$ cat src/rtl/uart_pkg.sv
// Shared definitions for the UART transmit path.
//   tx_state_t : transmitter FSM states (IDLE, START, DATA, PARITY, STOP)
//   START_BIT / STOP_BIT / IDLE_LEVEL : serial line levels
//   PAR_EVEN / PAR_ODD : encodings of the PAR_TYP control input
package uart_pkg;

  typedef enum logic [2:0] {
    IDLE   = 3'd0,
    START  = 3'd1,
    DATA   = 3'd2,
    PARITY = 3'd3,
    STOP   = 3'd4
  } tx_state_t;

  localparam logic START_BIT  = 1'b0;
  localparam logic STOP_BIT   = 1'b1;
  localparam logic IDLE_LEVEL = 1'b1;
  localparam logic PAR_EVEN   = 1'b0;
  localparam logic PAR_ODD    = 1'b1;

endpackage

$ cat src/rtl/uart_tx_serializer.sv
// Data shift register and bit-index counter for the UART transmitter.
// Ports:
//   CLK, RST   : bit-rate clock, synchronous active-low reset
//   load       : capture load_data and restart the bit index at 0
//   shift      : move the next data bit into bit_out (LSB first)
//   advance    : increment the bit index
//   load_data  : byte to be serialized
//   bit_out    : next data bit to put on the line
//   done       : bit index is at the last data bit
module uart_tx_serializer
  import uart_pkg::*;
#(
  parameter int DATA_WIDTH = 8,
  parameter int CNT_W      = $clog2(DATA_WIDTH)
) (
  input  logic                  CLK,
  input  logic                  RST,
  input  logic                  load,
  input  logic                  shift,
  input  logic                  advance,
  input  logic [DATA_WIDTH-1:0] load_data,
  output logic                  bit_out,
  output logic                  done
);

  logic [DATA_WIDTH-1:0] shreg;
  logic [CNT_W-1:0]      idx;

  always_ff @(posedge CLK) begin
    if (!RST) begin
      shreg <= '0;
      idx   <= '0;
    end else if (load) begin
      shreg <= load_data;
      idx   <= '0;
    end else begin
      if (shift)   shreg <= shreg >> 1;
      if (advance) idx   <= idx + CNT_W'(1);
    end
  end

  // shreg[0] is always the bit the FSM registers onto the line at the next
  // edge, so TX_OUT stays a pure register with no mux on its output.
  assign bit_out = shreg[0];
  assign done    = (idx == CNT_W'(DATA_WIDTH - 1));

endmodule

$ cat src/rtl/uart_tx.sv
// UART transmitter: one CLK cycle per bit. Serializes a byte as
// start bit, DATA_WIDTH data bits (LSB first), optional parity, stop bit.
// Ports:
//   CLK        : bit-rate clock
//   RST        : synchronous active-low reset
//   P_DATA     : parallel data, captured when a frame is accepted
//   DATA_VALID : send request, honoured in IDLE and in the STOP cycle
//   PAR_EN     : insert a parity bit (captured with P_DATA)
//   PAR_TYP    : 0 = even parity, 1 = odd parity (captured with P_DATA)
//   TX_OUT     : registered serial line, idles high
//   BUSY       : registered, high from start bit through stop bit
module uart_tx
  import uart_pkg::*;
#(
  parameter int DATA_WIDTH = 8,
  parameter int CNT_W      = $clog2(DATA_WIDTH)
) (
  input  logic                  CLK,
  input  logic                  RST,
  input  logic [DATA_WIDTH-1:0] P_DATA,
  input  logic                  DATA_VALID,
  input  logic                  PAR_EN,
  input  logic                  PAR_TYP,
  output logic                  TX_OUT,
  output logic                  BUSY
);

  tx_state_t state;
  logic      par_en_q;
  logic      par_bit_q;
  logic      accept;
  logic      shift;
  logic      advance;
  logic      ser_bit;
  logic      ser_done;

  // Parity of the incoming word, taken at acceptance so it never depends on
  // how far the shift register has advanced.
  function automatic logic calc_parity(input logic [DATA_WIDTH-1:0] d,
                                       input logic                  typ);
    return (^d) ^ (typ == PAR_ODD);
  endfunction

  always_comb begin
    accept  = DATA_VALID && ((state == IDLE) || (state == STOP));
    // START pre-shifts bit 0 into place; DATA shifts and counts until the
    // last data bit is on the line.
    advance = (state == DATA) && !ser_done;
    shift   = (state == START) || advance;
  end

  uart_tx_serializer #(
    .DATA_WIDTH(DATA_WIDTH),
    .CNT_W     (CNT_W)
  ) u_ser (
    .CLK      (CLK),
    .RST      (RST),
    .load     (accept),
    .shift    (shift),
    .advance  (advance),
    .load_data(P_DATA),
    .bit_out  (ser_bit),
    .done     (ser_done)
  );

  // The state names what is currently on the line; TX_OUT is loaded with
  // the level belonging to the next state.
  always_ff @(posedge CLK) begin
    if (!RST) begin
      state     <= IDLE;
      TX_OUT    <= IDLE_LEVEL;
      BUSY      <= 1'b0;
      par_en_q  <= 1'b0;
      par_bit_q <= 1'b0;
    end else begin
      case (state)
        IDLE, STOP: begin
          if (DATA_VALID) begin
            state     <= START;
            TX_OUT    <= START_BIT;
            BUSY      <= 1'b1;
            par_en_q  <= PAR_EN;
            par_bit_q <= calc_parity(P_DATA, PAR_TYP);
          end else begin
            state  <= IDLE;
            TX_OUT <= IDLE_LEVEL;
            BUSY   <= 1'b0;
          end
        end
        START: begin
          state  <= DATA;
          TX_OUT <= ser_bit;
          BUSY   <= 1'b1;
        end
        DATA: begin
          BUSY <= 1'b1;
          if (!ser_done) begin
            TX_OUT <= ser_bit;
          end else if (par_en_q) begin
            state  <= PARITY;
            TX_OUT <= par_bit_q;
          end else begin
            state  <= STOP;
            TX_OUT <= STOP_BIT;
          end
        end
        PARITY: begin
          state  <= STOP;
          TX_OUT <= STOP_BIT;
          BUSY   <= 1'b1;
        end
        default: begin
          state  <= IDLE;
          TX_OUT <= IDLE_LEVEL;
          BUSY   <= 1'b0;
        end
      endcase
    end
  end

endmodule
$ cat config.mk
export PLATFORM = asap7
export DESIGN_NAME = uart_tx
export DESIGN_NICKNAME = d
export VERILOG_FILES = /design/src/rtl/uart_pkg.sv /design/src/rtl/uart_tx_serializer.sv /design/src/rtl/uart_tx.sv
export SDC_FILE = /design/constraint.sdc
export NUM_CORES = 1
export LEC_CHECK = 0
export ABC_AREA = 1
export BUFFER_PORTS_ARGS = -buffer_cell BUFx4_ASAP7_75t_R
export CAP_MARGIN = 20
export CORE_UTILIZATION = 50
export CORNER = TC
export CTS_CLUSTER_SIZE = 8
export DETAILED_ROUTE_END_ITERATION = 10
export PLACE_DENSITY = 0.75
export SLEW_MARGIN = 20
export SYNTH_ARGS = -nofsm -noshare
export SYNTH_HDL_FRONTEND = slang
export SYNTH_SLANG_ARGS = --single-unit
$ cat constraint.sdc
# times in ps, capacitances in fF
create_clock -name CLK -period 226 [get_ports CLK]
set_clock_uncertainty 5 [all_clocks]
set_input_delay 11.3 -clock CLK [delete_from_list [all_inputs] [get_ports CLK]]
set_output_delay 11.3 -clock CLK [all_outputs]
set_load 1 [all_outputs]
Yosys cells after proc, flatten, opt, wreduce, memory -nomap -nowiden
Cells that the tools add are included.
{"block": "word_totals", "memories": 0, "ram_bits": 0, "latch_bits": 0, "wordCells": 40, "mem_bits_ro": 0, "out_inout_bits": 2, "ff_bits": 18, "inputBits": 13}
{"block": "classes", "n_reduce_logical": 12, "shifts": 0, "mux": 12, "order_cmp": 0, "n_mul": 0, "n_bitwise": 2, "eq_ne": 6, "n_div": 0, "addsub": 1}
{"operator": "$mux 8", "count": 2}
{"operator": "$pmux 3 s4", "count": 1}
{"operator": "$reduce_xor 8->1", "count": 1}
{"operator": "$eq 3x2->1 const B", "count": 2}
{"operator": "$eq 3x3->1 const B", "count": 2}
{"operator": "$mux 3", "count": 2}
{"operator": "$mux 1", "count": 5}
{"operator": "$reduce_or 2->1", "count": 2}
{"operator": "$add 3x1->3 const B", "count": 1}
{"operator": "$eq 3x1->1 const B", "count": 1}
{"operator": "$logic_not 3->1", "count": 1}
{"operator": "$pmux 1 s3", "count": 1}
{"operator": "$reduce_or 3->1", "count": 1}
{"operator": "$logic_and 1x1->1", "count": 2}
{"operator": "$logic_or 1x1->1", "count": 2}
{"operator": "$ne 2x2->1 const B", "count": 1}
{"operator": "$pmux 1 s2", "count": 1}
{"operator": "$reduce_and 2->1", "count": 1}
{"operator": "$reduce_bool 2->1", "count": 1}
{"operator": "$logic_not 1->1", "count": 1}
{"operator": "$not 1->1", "count": 1}
{"operator": "$xor 1x1->1", "count": 1}

Depth between registers and ports, before layout
Gate-level depths: netlist of run 1.
{"block": "logic_depth", "depth_word": 6, "depth_mapped": 8, "depth_no_buf": 8}

Hierarchy
A second synthesis of run 1 with hierarchy kept.
{"block": "hier_totals", "cells_unflattened": 118, "hier_area_um2": 15.571}
{"mod": "uart_tx_serializer", "instances": 1, "seq_area_each_um2": 3.208, "area_each_um2": 8.748, "cells_per_inst": 68}
{"mod": "uart_tx", "instances": 1, "seq_area_each_um2": 2.041, "area_each_um2": 6.823, "cells_per_inst": 50}

Worst setup path before layout of run 1
No wires, ideal clock.
{"block": "synth_path", "path_type": "reg2reg", "from": "register state[0]", "to": "register u_ser.shreg[2]", "stages_incl_launch_ff": 8, "path_slack_ps": -4.8, "synth_period_minus_slack_ps": 230.8, "setup_ps": 19.8, "path_buffers": 1, "t_arrival_ps": 206.1, "required_time_ps": 201.2, "path_cell_list": "DFFHQNx1 NAND2x1 NOR2x2 BUFx4f NOR2x1 AO21x1 NAND2x1 AOI21x1"}
{"block": "synth_via", "elab_chain_cells": 4, "elab_cells_between_ends": 10, "classes_between": "3 x eq/ne; 1 x mux; 6 x reduce/logical"}
{"element": "start, declared", "line": "uart_tx.sv:28", "rtl": "tx_state_t state;"}
{"element": "start signal, assigned", "line": "uart_tx.sv:70", "rtl": "state <= IDLE;"}
{"element": "start signal, assigned", "line": "uart_tx.sv:79", "rtl": "state <= START;"}
{"element": "start signal, assigned", "line": "uart_tx.sv:85", "rtl": "state <= IDLE;"}
{"element": "$eq 3x3->1 (tied with other cells)", "line": "uart_tx.sv:45", "rtl": "accept = DATA_VALID && ((state == IDLE) || (state == STOP));"}
{"element": "$logic_or 1x1->1 or $logic_and 1x1->1 (tied branches)", "line": "uart_tx.sv:45, uart_tx.sv:48"}
{"element": "$logic_and 1x1->1 or $logic_or 1x1->1 (tied branches)", "line": "uart_tx.sv:45, uart_tx.sv:49"}
{"element": "$mux 8 or $reduce_bool 2->1 (tied branches)"}
{"element": "end signal, assigned", "line": "uart_tx_serializer.sv:34", "rtl": "shreg <= load_data;"}
{"element": "end signal, assigned", "line": "uart_tx_serializer.sv:37", "rtl": "if (shift) shreg <= shreg >> 1;"}
{"element": "end, declared", "line": "uart_tx_serializer.sv:26", "rtl": "logic [DATA_WIDTH-1:0] shreg;"}
Parallel ways exist; a longest one is shown, timed or not.
A chain may end at the register's enable or synchronous reset.

Final worst setup path of run 1
{"block": "layout_path", "from": "register state[1]", "to": "register u_ser.shreg[2]"}
Same word-level chain as after synthesis.

==> results.json, run 1 <==
{
  "cts_tree": "built",
  "grt_pass1_vias": 1087,
  "path_max_fanout": 13,
  "area.growth.synth_to_final_pct": 30.54,
  "crit_slowest_cell": "DFFHQNx1",
  "min-delay-start": "RST",
  "start_kind": "register",
  "cts.root.buffer_cell": "BUFx2",
  "reg2reg_slack_ps": -7,
  "port_buffers": 14,
  "cts_max_level": 1,
  "hold_ws_ps": 5.960,
  "die_x_um": 7.535,
  "antennaDiodeCount": 0,
  "coreArea_um2": 29.74,
  "path_cells": "NAND2x1 > NOR2x2 > BUFx6f > NOR2x1 > AO21x1 > NAND2x1 > AOI21x1",
  "vdd_drop_max_mv": 7.321,
  "synth_xor_area_frac": 0.07326,
  "finish.utilization": 0.6725,
  "path_class": "register to register",
  "placed_cell_area_um2": 18.55,
  "synth_compound_area_frac": 0.2055,
  "yosys.area.top_type": "DFFHQNx1",
  "layout-drive-gt1-share": 0.4013,
  "yosysTopAreaCellShare": 0.3425,
  "drc_errors": 0,
  "syn_inst": 123,
  "max_slew_margin": 0.8463,
  "clk_path_buf_depth": 2,
  "wl_per_cell_um": 1.259,
  "grtUsageTotal": 0.05974,
  "die_height_um": 7.535,
  "violations": "setup timing",
  "rsz0062_at_grt": "true",
  "numCtsBuffers": 3,
  "slew_viol_final": 0,
  "cp.arrival_ps": 261,
  "overflow": 0,
  "drt-total-wl_um": 248,
  "r2r_start": "state[1]$_SDFFE_PN0P_",
  "synthTopCellsByArea": "DFFHQNx1 34%, AOI21x1 9.1%, NAND2x1 8.6%",
  "routabilityCongestion": 0.4820,
  "cp.required_ps": 253,
  "final_common_cell": "DFFHQNx1",
  "hold_path_end": "state[0]$_SDFFE_PN0P_",
  "fin_nets": 172,
  "hp-class": "primary input to register",
  "final_cell_mix": "18 x DFFHQNx1, 15 x NAND2x1, 14 x BUFx4",
  "synth_simple_gate_area_frac": 0.3149,
  "place_ws_ps": -10.26,
  "min_path_cells": 3,
  "first_pass_iters": 2,
  "final.period_utilization": 1.032,
  "ys_seq_area_frac": 0.3425,
  "clock_latency_ps": 45,
  "status": "complete, but fails checks",
  "worst_path_largest_cell_delay_ps": 70,
  "syn_area_um2": 15.32,
  "tightest_slew_ps": 49.19,
  "grt_pass1_wl_um": 446,
  "synth.avg_cell_area_um2": 0.1246,
  "drv_cap": 0,
  "hold_viol_final": 0,
  "path_clk_slew_ps": 30,
  "rr_worst_depth": 7,
  "hpwlAfterDp_um": 190.1,
  "synth_cell_types": 24,
  "synth_comb_area_leader": "simple AND/OR/NAND/NOR gates",
  "filler_cell_count": 173,
  "finalCriticalPeriod_ps": 233.2,
  "reg2reg_to": "u_ser.shreg[2]$_SDFFE_PN0P_",
  "ant_nets": 0,
  "power_density_nw_per_um2": 13640,
  "finalWorstSetupSlack_ps": -7.179,
  "max_freq_mhz": 4289,
  "die_area_um2": 56.78,
  "setup_viol": 7,
  "start_util": 0.5152,
  "syn_nets": 136,
  "drt-initial-drc-count": 9,
  "ys_seq_elements": 18,
  "grt_max_degree": 14,
  "ys.warnings.count": 1,
  "numClockSinks": 18,
  "row_count": 20,
  "avgViaCountPerCell": 5.508,
  "design_area_um2": 20.00,
  "num_vias": 1085,
  "endpoint_kind": "register",
  "crit_top_cell": "NAND2x1",
  "p_leak_nw": 17.62,
  "ios": 15,
  "synthAdderAreaFrac": 0
}
## what timing repair did
| item | 4_1_cts | 5_1_grt |
|---|---|---|
| hold endpoints to repair | 7 | 0 |
| gates cloned | 0 | 1 |
| resized for setup | 0 | 5 |
| hold buffers | 5 | 0 |
| setup buffers | 3 | 2 |
| endpoints found under the setup margin | 7 | 11 |
| pin swaps | 1 | 6 |
## critical path: cells and delay by family (launching register included)
kind	cells	cell delay [ps]
DFF	1	70
buffers and inverters	1	30
and+or+nand+nor	4	82
AOI/OAI and AO/OA	2	31
## through the flow
stage | std cells | TNS, ps | total power [mW]
floorplan | 123 | -19.08 | 0.1981
global placement | 183 | -47.68 | 0.2198
detailed placement | 183 | -65.02 | 0.2207
CTS | 194 | -23.04 | 0.2683
global route | 197 | -94.46 | 0.2820
finish | 197 | -34.86 | 0.2728
## kinds of logic after synthesis
family	after synthesis
and+or+nand+nor	50
AOI/OAI and AO/OA	30
DFF	18
buffers and inverters	18
xor gates and xnor gates	7
## area by class of cell
cell class | count | area (um^2) | area share
flip-flops and latches | 18 | 5.249 | 0.2624
well taps | 40 | 1.166 | 0.05831
multi-input cells | 87 | 9.273 | 0.4636
repair buffers | 33 | 3.295 | 0.1647
inverters | 16 | 0.8019 | 0.04009
clock buffers | 3 | 0.2187 | 0.01093
## state kept, by name, summed over array words and instances, names as in the netlist
register and count:
state 3, u_ser.shreg 8, TX_OUT 1, BUSY 1
par_bit_q 1, par_en_q 1, u_ser.idx 3
## per-layer routing
layer  vias to the layer above  routed length [um]  share of wire  GRT usage
M4                          13                  13          0.052    0.02013
M3                          41                 126           0.51     0.1186
M5                           0                   9          0.036    0.02423
M1                         469                   -              -          -
M6                           0                   0              0          0
M7                           -                   0              0          0
M2                         562                  99           0.40     0.1291
## report_power, final
| group | leakage, nW | total (mW) | switching, mW | internal (mW) |
|---|---|---|---|---|
| sequential | 4.01 | 0.116 | 0.00675 | 0.110 |
| combinational | 13.4 | 0.114 | 0.0564 | 0.0577 |
| clock | 0.205 | 0.0423 | 0.0284 | 0.0139 |
| total | 17.6 | 0.273 | 0.0916 | 0.181 |
## how the worst max path moves through the flow
stage                     depth (start not counted)  slack [ps]                   from                     endpoint
after floorplan                                   8          -3  state[1]$_SDFFE_PN0P_  u_ser.shreg[0]$_SDFFE_PN0P_
after global placement                            7          -8  state[1]$_SDFFE_PN0P_  u_ser.shreg[6]$_SDFFE_PN0P_
after detailed placement                          8         -10  state[1]$_SDFFE_PN0P_  u_ser.shreg[6]$_SDFFE_PN0P_
after CTS                                         7          -5  state[0]$_SDFFE_PN0P_  u_ser.shreg[6]$_SDFFE_PN0P_
after global routing                              7         -14  state[1]$_SDFFE_PN0P_  u_ser.shreg[2]$_SDFFE_PN0P_
final                                             7          -7  state[1]$_SDFFE_PN0P_  u_ser.shreg[2]$_SDFFE_PN0P_
## synthesized netlist by cell type
cell type	instances
AND2x2	4
AND3x1	3
AND3x4	1
AND5x1	1
AO21x1	12
AOI211x1	1
AOI21x1	12
BUFx3	1
BUFx4f	1
DFFHQNx1	18
INVx1	14
INVx3	1
INVx4	1
NAND2x1	15
NAND2x2	3
NOR2x1	9
NOR2x2	1
NOR3x1	1
OA21x2	4
OAI21x1	1
OR2x2	1
OR3x1	11
XNOR2x2	3
XOR2x2	4
Power figures use the tool's default switching activity.
==> run 2, diff against run 1 <==
==> constraint.sdc (replaced) <==
# times in ps, capacitances in fF
create_clock -name CLK -period 226 [get_ports CLK]
set_clock_uncertainty 5 [all_clocks]
set_input_delay 45.2 -clock CLK [delete_from_list [all_inputs] [get_ports CLK]]
set_output_delay 45.2 -clock CLK [all_outputs]
set_load 1 [all_outputs]
==> run 2 against run 1 <==
Effect of this change: the flow still finishes with violations (setup timing); non-clock buffer count fell by 5; clock power barely moved; maximum frequency is 0.47% higher; die area did not move; global-route usage decreased by 0.075 points; routed wire length is 0.81% lower; register-to-register slack barely moved; core utilization decreased by 1.2 points; hold slack improved by 14 ps; largest cell class unchanged; largest power group unchanged; highest routed layer unchanged.
==> results.json, run 2 (synthesized netlist as in run 1, its figures left out) <==
{
  "cts_hold_buffers": 0,
  "reg2reg_to": "u_ser.shreg[2]$_SDFFE_PN0P_",
  "final.period_utilization": 1.027,
  "cts_tree": "built",
  "largest_register_ffs": 8,
  "tightest_slew_ps": 48.28,
  "crit_top_cell": "NAND2x1",
  "swShare": 0.3355,
  "r2r_start": "state[1]$_SDFFE_PN0P_",
  "antennaDiodeCount": 0,
  "hpwlAfterDp_um": 190.1,
  "p_comb_frac": 0.415,
  "fin_nets": 167,
  "path_class": "register to register",
  "rr_worst_depth": 7,
  "wl_m3_um": 126,
  "power.internal_mw": 0.1799,
  "coreArea_um2": 29.74,
  "grtUsageTotal": 0.05899,
  "crit_start": "state[1]$_SDFFE_PN0P_",
  "slew_viol_final": 0,
  "numCtsBuffers": 3,
  "worst_path_largest_cell_delay_ps": 69,
  "drc_errors": 0,
  "violations": "setup timing",
  "cts.root.buffer_cell": "BUFx2",
  "power_density_nw_per_um2": 13790,
  "hold_ws_ps": 20.06,
  "max_slew_margin": 0.8491,
  "die_area_um2": 56.78,
  "filler_cell_count": 174,
  "finalCriticalPeriod_ps": 232.1,
  "ant_nets": 0,
  "vdd_drop_max_mv": 7.060,
  "largest_register": "u_ser.shreg",
  "path_max_fanout": 13,
  "rsz0062_at_grt": "true",
  "regArea_um2": 5.249,
  "hold_viol_final": 0,
  "num_vias": 1057,
  "hp-class": "primary input to register",
  "final_cell_mix": "18 x DFFHQNx1, 15 x NAND2x1, 14 x BUFx4",
  "hold_path_end": "state[0]$_SDFFE_PN0P_",
  "wl_m4_um": 13,
  "die_height_um": 7.535,
  "wl_per_cell_um": 1.281,
  "status": "complete, but fails checks",
  "cp.required_ps": 253,
  "drt-total-wl_um": 246,
  "finalWorstSetupSlack_ps": -6.082,
  "final_common_cell": "DFFHQNx1",
  "area.growth.synth_to_final_pct": 28.16,
  "min_path_cells": 2,
  "path_clk_slew_ps": 30,
  "routabilityCongestion": 0.4820,
  "cts_max_level": 1,
  "min-delay-start": "RST",
  "power_frac_clock": 0.155,
  "drt-m2-wl_um": 97,
  "placedCellCount": 183,
  "grt_pass1_wl_um": 439,
  "path_delay_family": "simple AND/OR/NAND/NOR gates",
  "p_leak_nw": 17.26,
  "reg_top3": "u_ser.shreg (8), state (3), u_ser.idx (3)",
  "multi_input_area_um2": 9.273,
  "crit_slowest_cell": "DFFHQNx1",
  "grt_max_degree": 14,
  "die_x_um": 7.535,
  "first_pass_iters": 2,
  "cp.arrival_ps": 259,
  "grt_pass1_vias": 1063,
  "drt-initial-drc-count": 9,
  "numClockSinks": 18,
  "p_switching_mw": 0.09084,
  "worst-path-buf-inv": 1,
  "avgViaCountPerCell": 5.505,
  "clk_path_buf_depth": 2,
  "ios": 15,
  "drv_cap": 0,
  "port_buffers": 14,
  "clock_latency_ps": 45,
  "reg2reg_slack_ps": -6,
  "start_kind": "register",
  "path_cells": "NAND2x1 > NOR2x2 > BUFx6f > NOR2x1 > AO21x1 > NAND2x1 > AOI21x1",
  "layout-drive-gt1-share": 0.3816,
  "endpoint_kind": "register",
  "max_freq_mhz": 4309,
  "setup_viol": 7,
  "overflow": 0,
  "seq_power_share": 0.430,
  "start_util": 0.5152,
  "instances_no_fill": 192,
  "row_count": 20
}
## run 2: changes by cell type in the layout (fill, tap and decap cells not counted)
cell / delta
BUFx2: -5
## run 2: worst reg2reg max path: stages (launching register included)
cell and delay [ps]:
DFFHQNx1 69, NAND2x1 31, NOR2x2 28, BUFx6f 30, NOR2x1 14, AO21x1 18, NAND2x1 12, AOI21x1 13
## run 2: area by class of cell
type	instances	share of cell area
Multi-Input combinational cell	87	0.4722
Clock buffer	3	0.01114
Inverter	16	0.04083
Timing Repair Buffer	28	0.1492
Tap cell	40	0.05939
Sequential cell	18	0.2673
## run 2: how the worst max path moves through the flow
stage	to	cells past startpoint
after floorplan	u_ser.shreg[0]$_SDFFE_PN0P_	8
after global placement	u_ser.shreg[6]$_SDFFE_PN0P_	7
after detailed placement	u_ser.shreg[6]$_SDFFE_PN0P_	8
after CTS	u_ser.shreg[6]$_SDFFE_PN0P_	7
after global routing	u_ser.shreg[2]$_SDFFE_PN0P_	7
final	u_ser.shreg[2]$_SDFFE_PN0P_	7
## run 2: through the flow
stage	setup TNS, ps	worst slack, ps	total power, mW	utilization	area (um^2)
after floorplan	-19.08	-2.725	0.1981	-	15.37
after global placement	-47.68	-8.482	0.2198	0.6235	18.55
after detailed placement	-65.02	-10.26	0.2207	0.6235	18.55
after CTS	-23.05	-5.065	0.2665	0.6436	19.14
after global routing	-99.29	-15.02	0.2801	0.6603	19.64
final	-28.65	-6.082	0.2707	0.6603	19.64
## run 2: power by group through the flow
stage	registers (mW)	logic [mW]	clock network [mW]
global placement	0.120	0.0994	0
global route	0.117	0.118	0.0453
detailed placement	0.121	0.100	0
floorplan	0.120	0.0780	0
finish	0.116	0.112	0.0420
CTS	0.116	0.108	0.0422
## run 2: what timing repair did
action,CTS,global route
resized for setup,0,5
pin swaps,1,6
endpoints found under the setup margin,7,11
gates cloned,0,1
setup buffers,3,2
## run 2: metal layers
layer | GRT usage | vias up | part of all wire
M7 | 0 | - | 0
M6 | 0 | 0 | 0
M5 | 0.02423 | 0 | 0.037
M4 | 0.02013 | 13 | 0.053
M3 | 0.1169 | 36 | 0.51
M2 | 0.1271 | 549 | 0.39
M1 | - | 459 | -
==> run 3, diff against run 2 <==
--- a/config.mk
+++ b/config.mk
@@ -8,11 +8,10 @@
 export ABC_AREA = 1
 export BUFFER_PORTS_ARGS = -buffer_cell BUFx4_ASAP7_75t_R
 export CAP_MARGIN = 20
-export CORE_UTILIZATION = 50
+export CORE_UTILIZATION = 42
 export CORNER = TC
 export CTS_CLUSTER_SIZE = 8
 export DETAILED_ROUTE_END_ITERATION = 10
-export PLACE_DENSITY = 0.75
 export SLEW_MARGIN = 20
 export SYNTH_ARGS = -nofsm -noshare
 export SYNTH_HDL_FRONTEND = slang
==> run 3 against run 2 <==
Effect of this change: the run still ends with setup timing unresolved; global-route usage fell by 0.90 points; critical endpoint is now u_ser.shreg[6]$_SDFFE_PN0P_; routed wire length is 3.3% lower; critical path type unchanged; total power up 1.7%; register-to-register slack lost 4 ps; sequential share of layout area about the same; via count decreased by 2.6%; highest routed layer unchanged; largest cell class unchanged.
==> results.json, run 3 (synthesized netlist as in run 1, its figures left out) <==
{
  "numClockSinks": 18,
  "grt_pass1_wl_um": 422,
  "grt_max_degree": 12,
  "rsz0062_at_grt": "true",
  "grt_pass1_vias": 1087,
  "final_common_cell": "DFFHQNx1",
  "reg_top3": "u_ser.shreg (8), state (3), u_ser.idx (3)",
  "die_area_um2": 64.64,
  "ant_nets": 0,
  "hpwlAfterDp_um": 192.9,
  "num_vias": 1030,
  "seq_power_share": 0.422,
  "cts_hold_buffers": 0,
  "finalWorstSetupSlack_ps": -9.938,
  "filler_cell_count": 201,
  "crit_top_cell": "NAND2x2",
  "multi_input_area_um2": 9.098,
  "layout-drive-gt1-share": 0.3791,
  "drc_errors": 0,
  "first_pass_iters": 2,
  "regArea_um2": 5.249,
  "path_max_fanout": 7,
  "drt-total-wl_um": 238,
  "avgViaCountPerCell": 5.228,
  "antennaDiodeCount": 0,
  "finalCriticalPeriod_ps": 235.9,
  "largest_register": "u_ser.shreg",
  "fin_nets": 167,
  "ios": 15,
  "final.period_utilization": 1.044,
  "crit_slowest_cell": "DFFHQNx1",
  "worst_path_largest_cell_delay_ps": 69,
  "routabilityCongestion": 0.4669,
  "p_switching_mw": 0.09079,
  "hold_viol_final": 0,
  "wl_per_cell_um": 1.208,
  "row_count": 22,
  "largest_register_ffs": 8,
  "drv_cap": 0,
  "p_leak_nw": 17.07,
  "slew_viol_final": 0,
  "start_kind": "register",
  "tightest_slew_ps": 50.04,
  "endpoint_kind": "register",
  "cp.arrival_ps": 263,
  "path_clk_slew_ps": 33,
  "cp.required_ps": 253,
  "die_height_um": 8.040,
  "power.internal_mw": 0.1846,
  "port_buffers": 14,
  "coreArea_um2": 35.60,
  "final_cell_mix": "18 x DFFHQNx1, 15 x NAND2x1, 14 x BUFx4",
  "cts_tree": "built",
  "vdd_drop_max_mv": 3.749,
  "clock_latency_ps": 45,
  "status": "complete, but fails checks",
  "path_class": "register to register",
  "swShare": 0.3297,
  "hp-class": "primary input to register",
  "path_cells": "INVx3 > AND3x4 > NAND2x2 > NAND2x2 > INVx4 > NAND2x2 > NAND2x1 > AOI21x1",
  "area.growth.synth_to_final_pct": 27.97,
  "drt-initial-drc-count": 3,
  "start_util": 0.4304,
  "p_comb_frac": 0.390,
  "violations": "setup timing",
  "numCtsBuffers": 3,
  "overflow": 0,
  "finish.utilization": 0.5508,
  "power_frac_clock": 0.188,
  "die_x_um": 8.040,
  "max_freq_mhz": 4238,
  "cts_max_level": 1,
  "power_density_nw_per_um2": 14040,
  "max_slew_margin": 0.8436,
  "grtUsageTotal": 0.05002,
  "cts.root.buffer_cell": "BUFx2",
  "hold_ws_ps": 18.55,
  "setup_viol": 8,
  "clk_path_buf_depth": 2
}
run 3: final timing paths:
kind,start,end,slack (ps),cells past startpoint
max,state[1]$_SDFFE_PN0P_,u_ser.shreg[6]$_SDFFE_PN0P_,-10,8
min reg2reg,u_ser.shreg[0]$_SDFFE_PN0P_,TX_OUT$_SDFF_PN1_,60,2
min,RST,state[0]$_SDFFE_PN0P_,19,2
max reg2reg,state[1]$_SDFFE_PN0P_,u_ser.shreg[6]$_SDFFE_PN0P_,-10,8
run 3: worst max-delay path: cells and delay by family (launching register included):
family | cells | cell delay, ps
buf+inv | 2 | 26
compound gates | 1 | 13
simple gates | 5 | 106
flops | 1 | 69
run 3: what timing repair did:
action                     4_1_cts  5_1_grt
pin swaps                        7       15
setup buffers                    3        2
gates resized for setup          0        2
setup endpoints to repair        7       11
run 3: per-layer routing:
metal / vias to the layer above / wire, um / global-route usage
M1: 460 / - / -
M2: 536 / 90 / 0.1005
M3: 24 / 124 / 0.1022
M4: 10 / 12 / 0.01636
M5: 0 / 11 / 0.02578
M6: 0 / 0 / 0
M7: - / 0 / 0
run 3: final cells by class:
| type | count | share of cell area |
|---|---|---|
| timing repair buffer | 28 | 0.1442 |
| clock buffer | 4 | 0.01710 |
| tap | 44 | 0.06543 |
| inverter | 16 | 0.04164 |
| sequential | 18 | 0.2677 |
| multi-input combinational | 87 | 0.4639 |
run 3: stage by stage:
step	setup TNS (ps)	setup WS (ps)	power [mW]	instances	cell area [um^2]
3_5_place_dp	-89.86	-13.81	0.2218	188	18.75
4_1_cts	-36.49	-6.148	0.2763	195	19.41
5_1_grt	-109.9	-14.72	0.2848	197	19.61
2_1_floorplan	-19.08	-2.725	0.1981	123	15.37
6_report	-54.96	-9.938	0.2754	197	19.61
3_3_place_gp	-69.97	-10.75	0.2212	188	18.75
run 3: power groups by stage:
stage	clock network, mW	registers [mW]	logic (mW)
5_1_grt	0.0555	0.117	0.113
3_3_place_gp	0	0.120	0.101
2_1_floorplan	0	0.120	0.0780
3_5_place_dp	0	0.121	0.101
4_1_cts	0.0526	0.116	0.107
6_report	0.0519	0.116	0.107
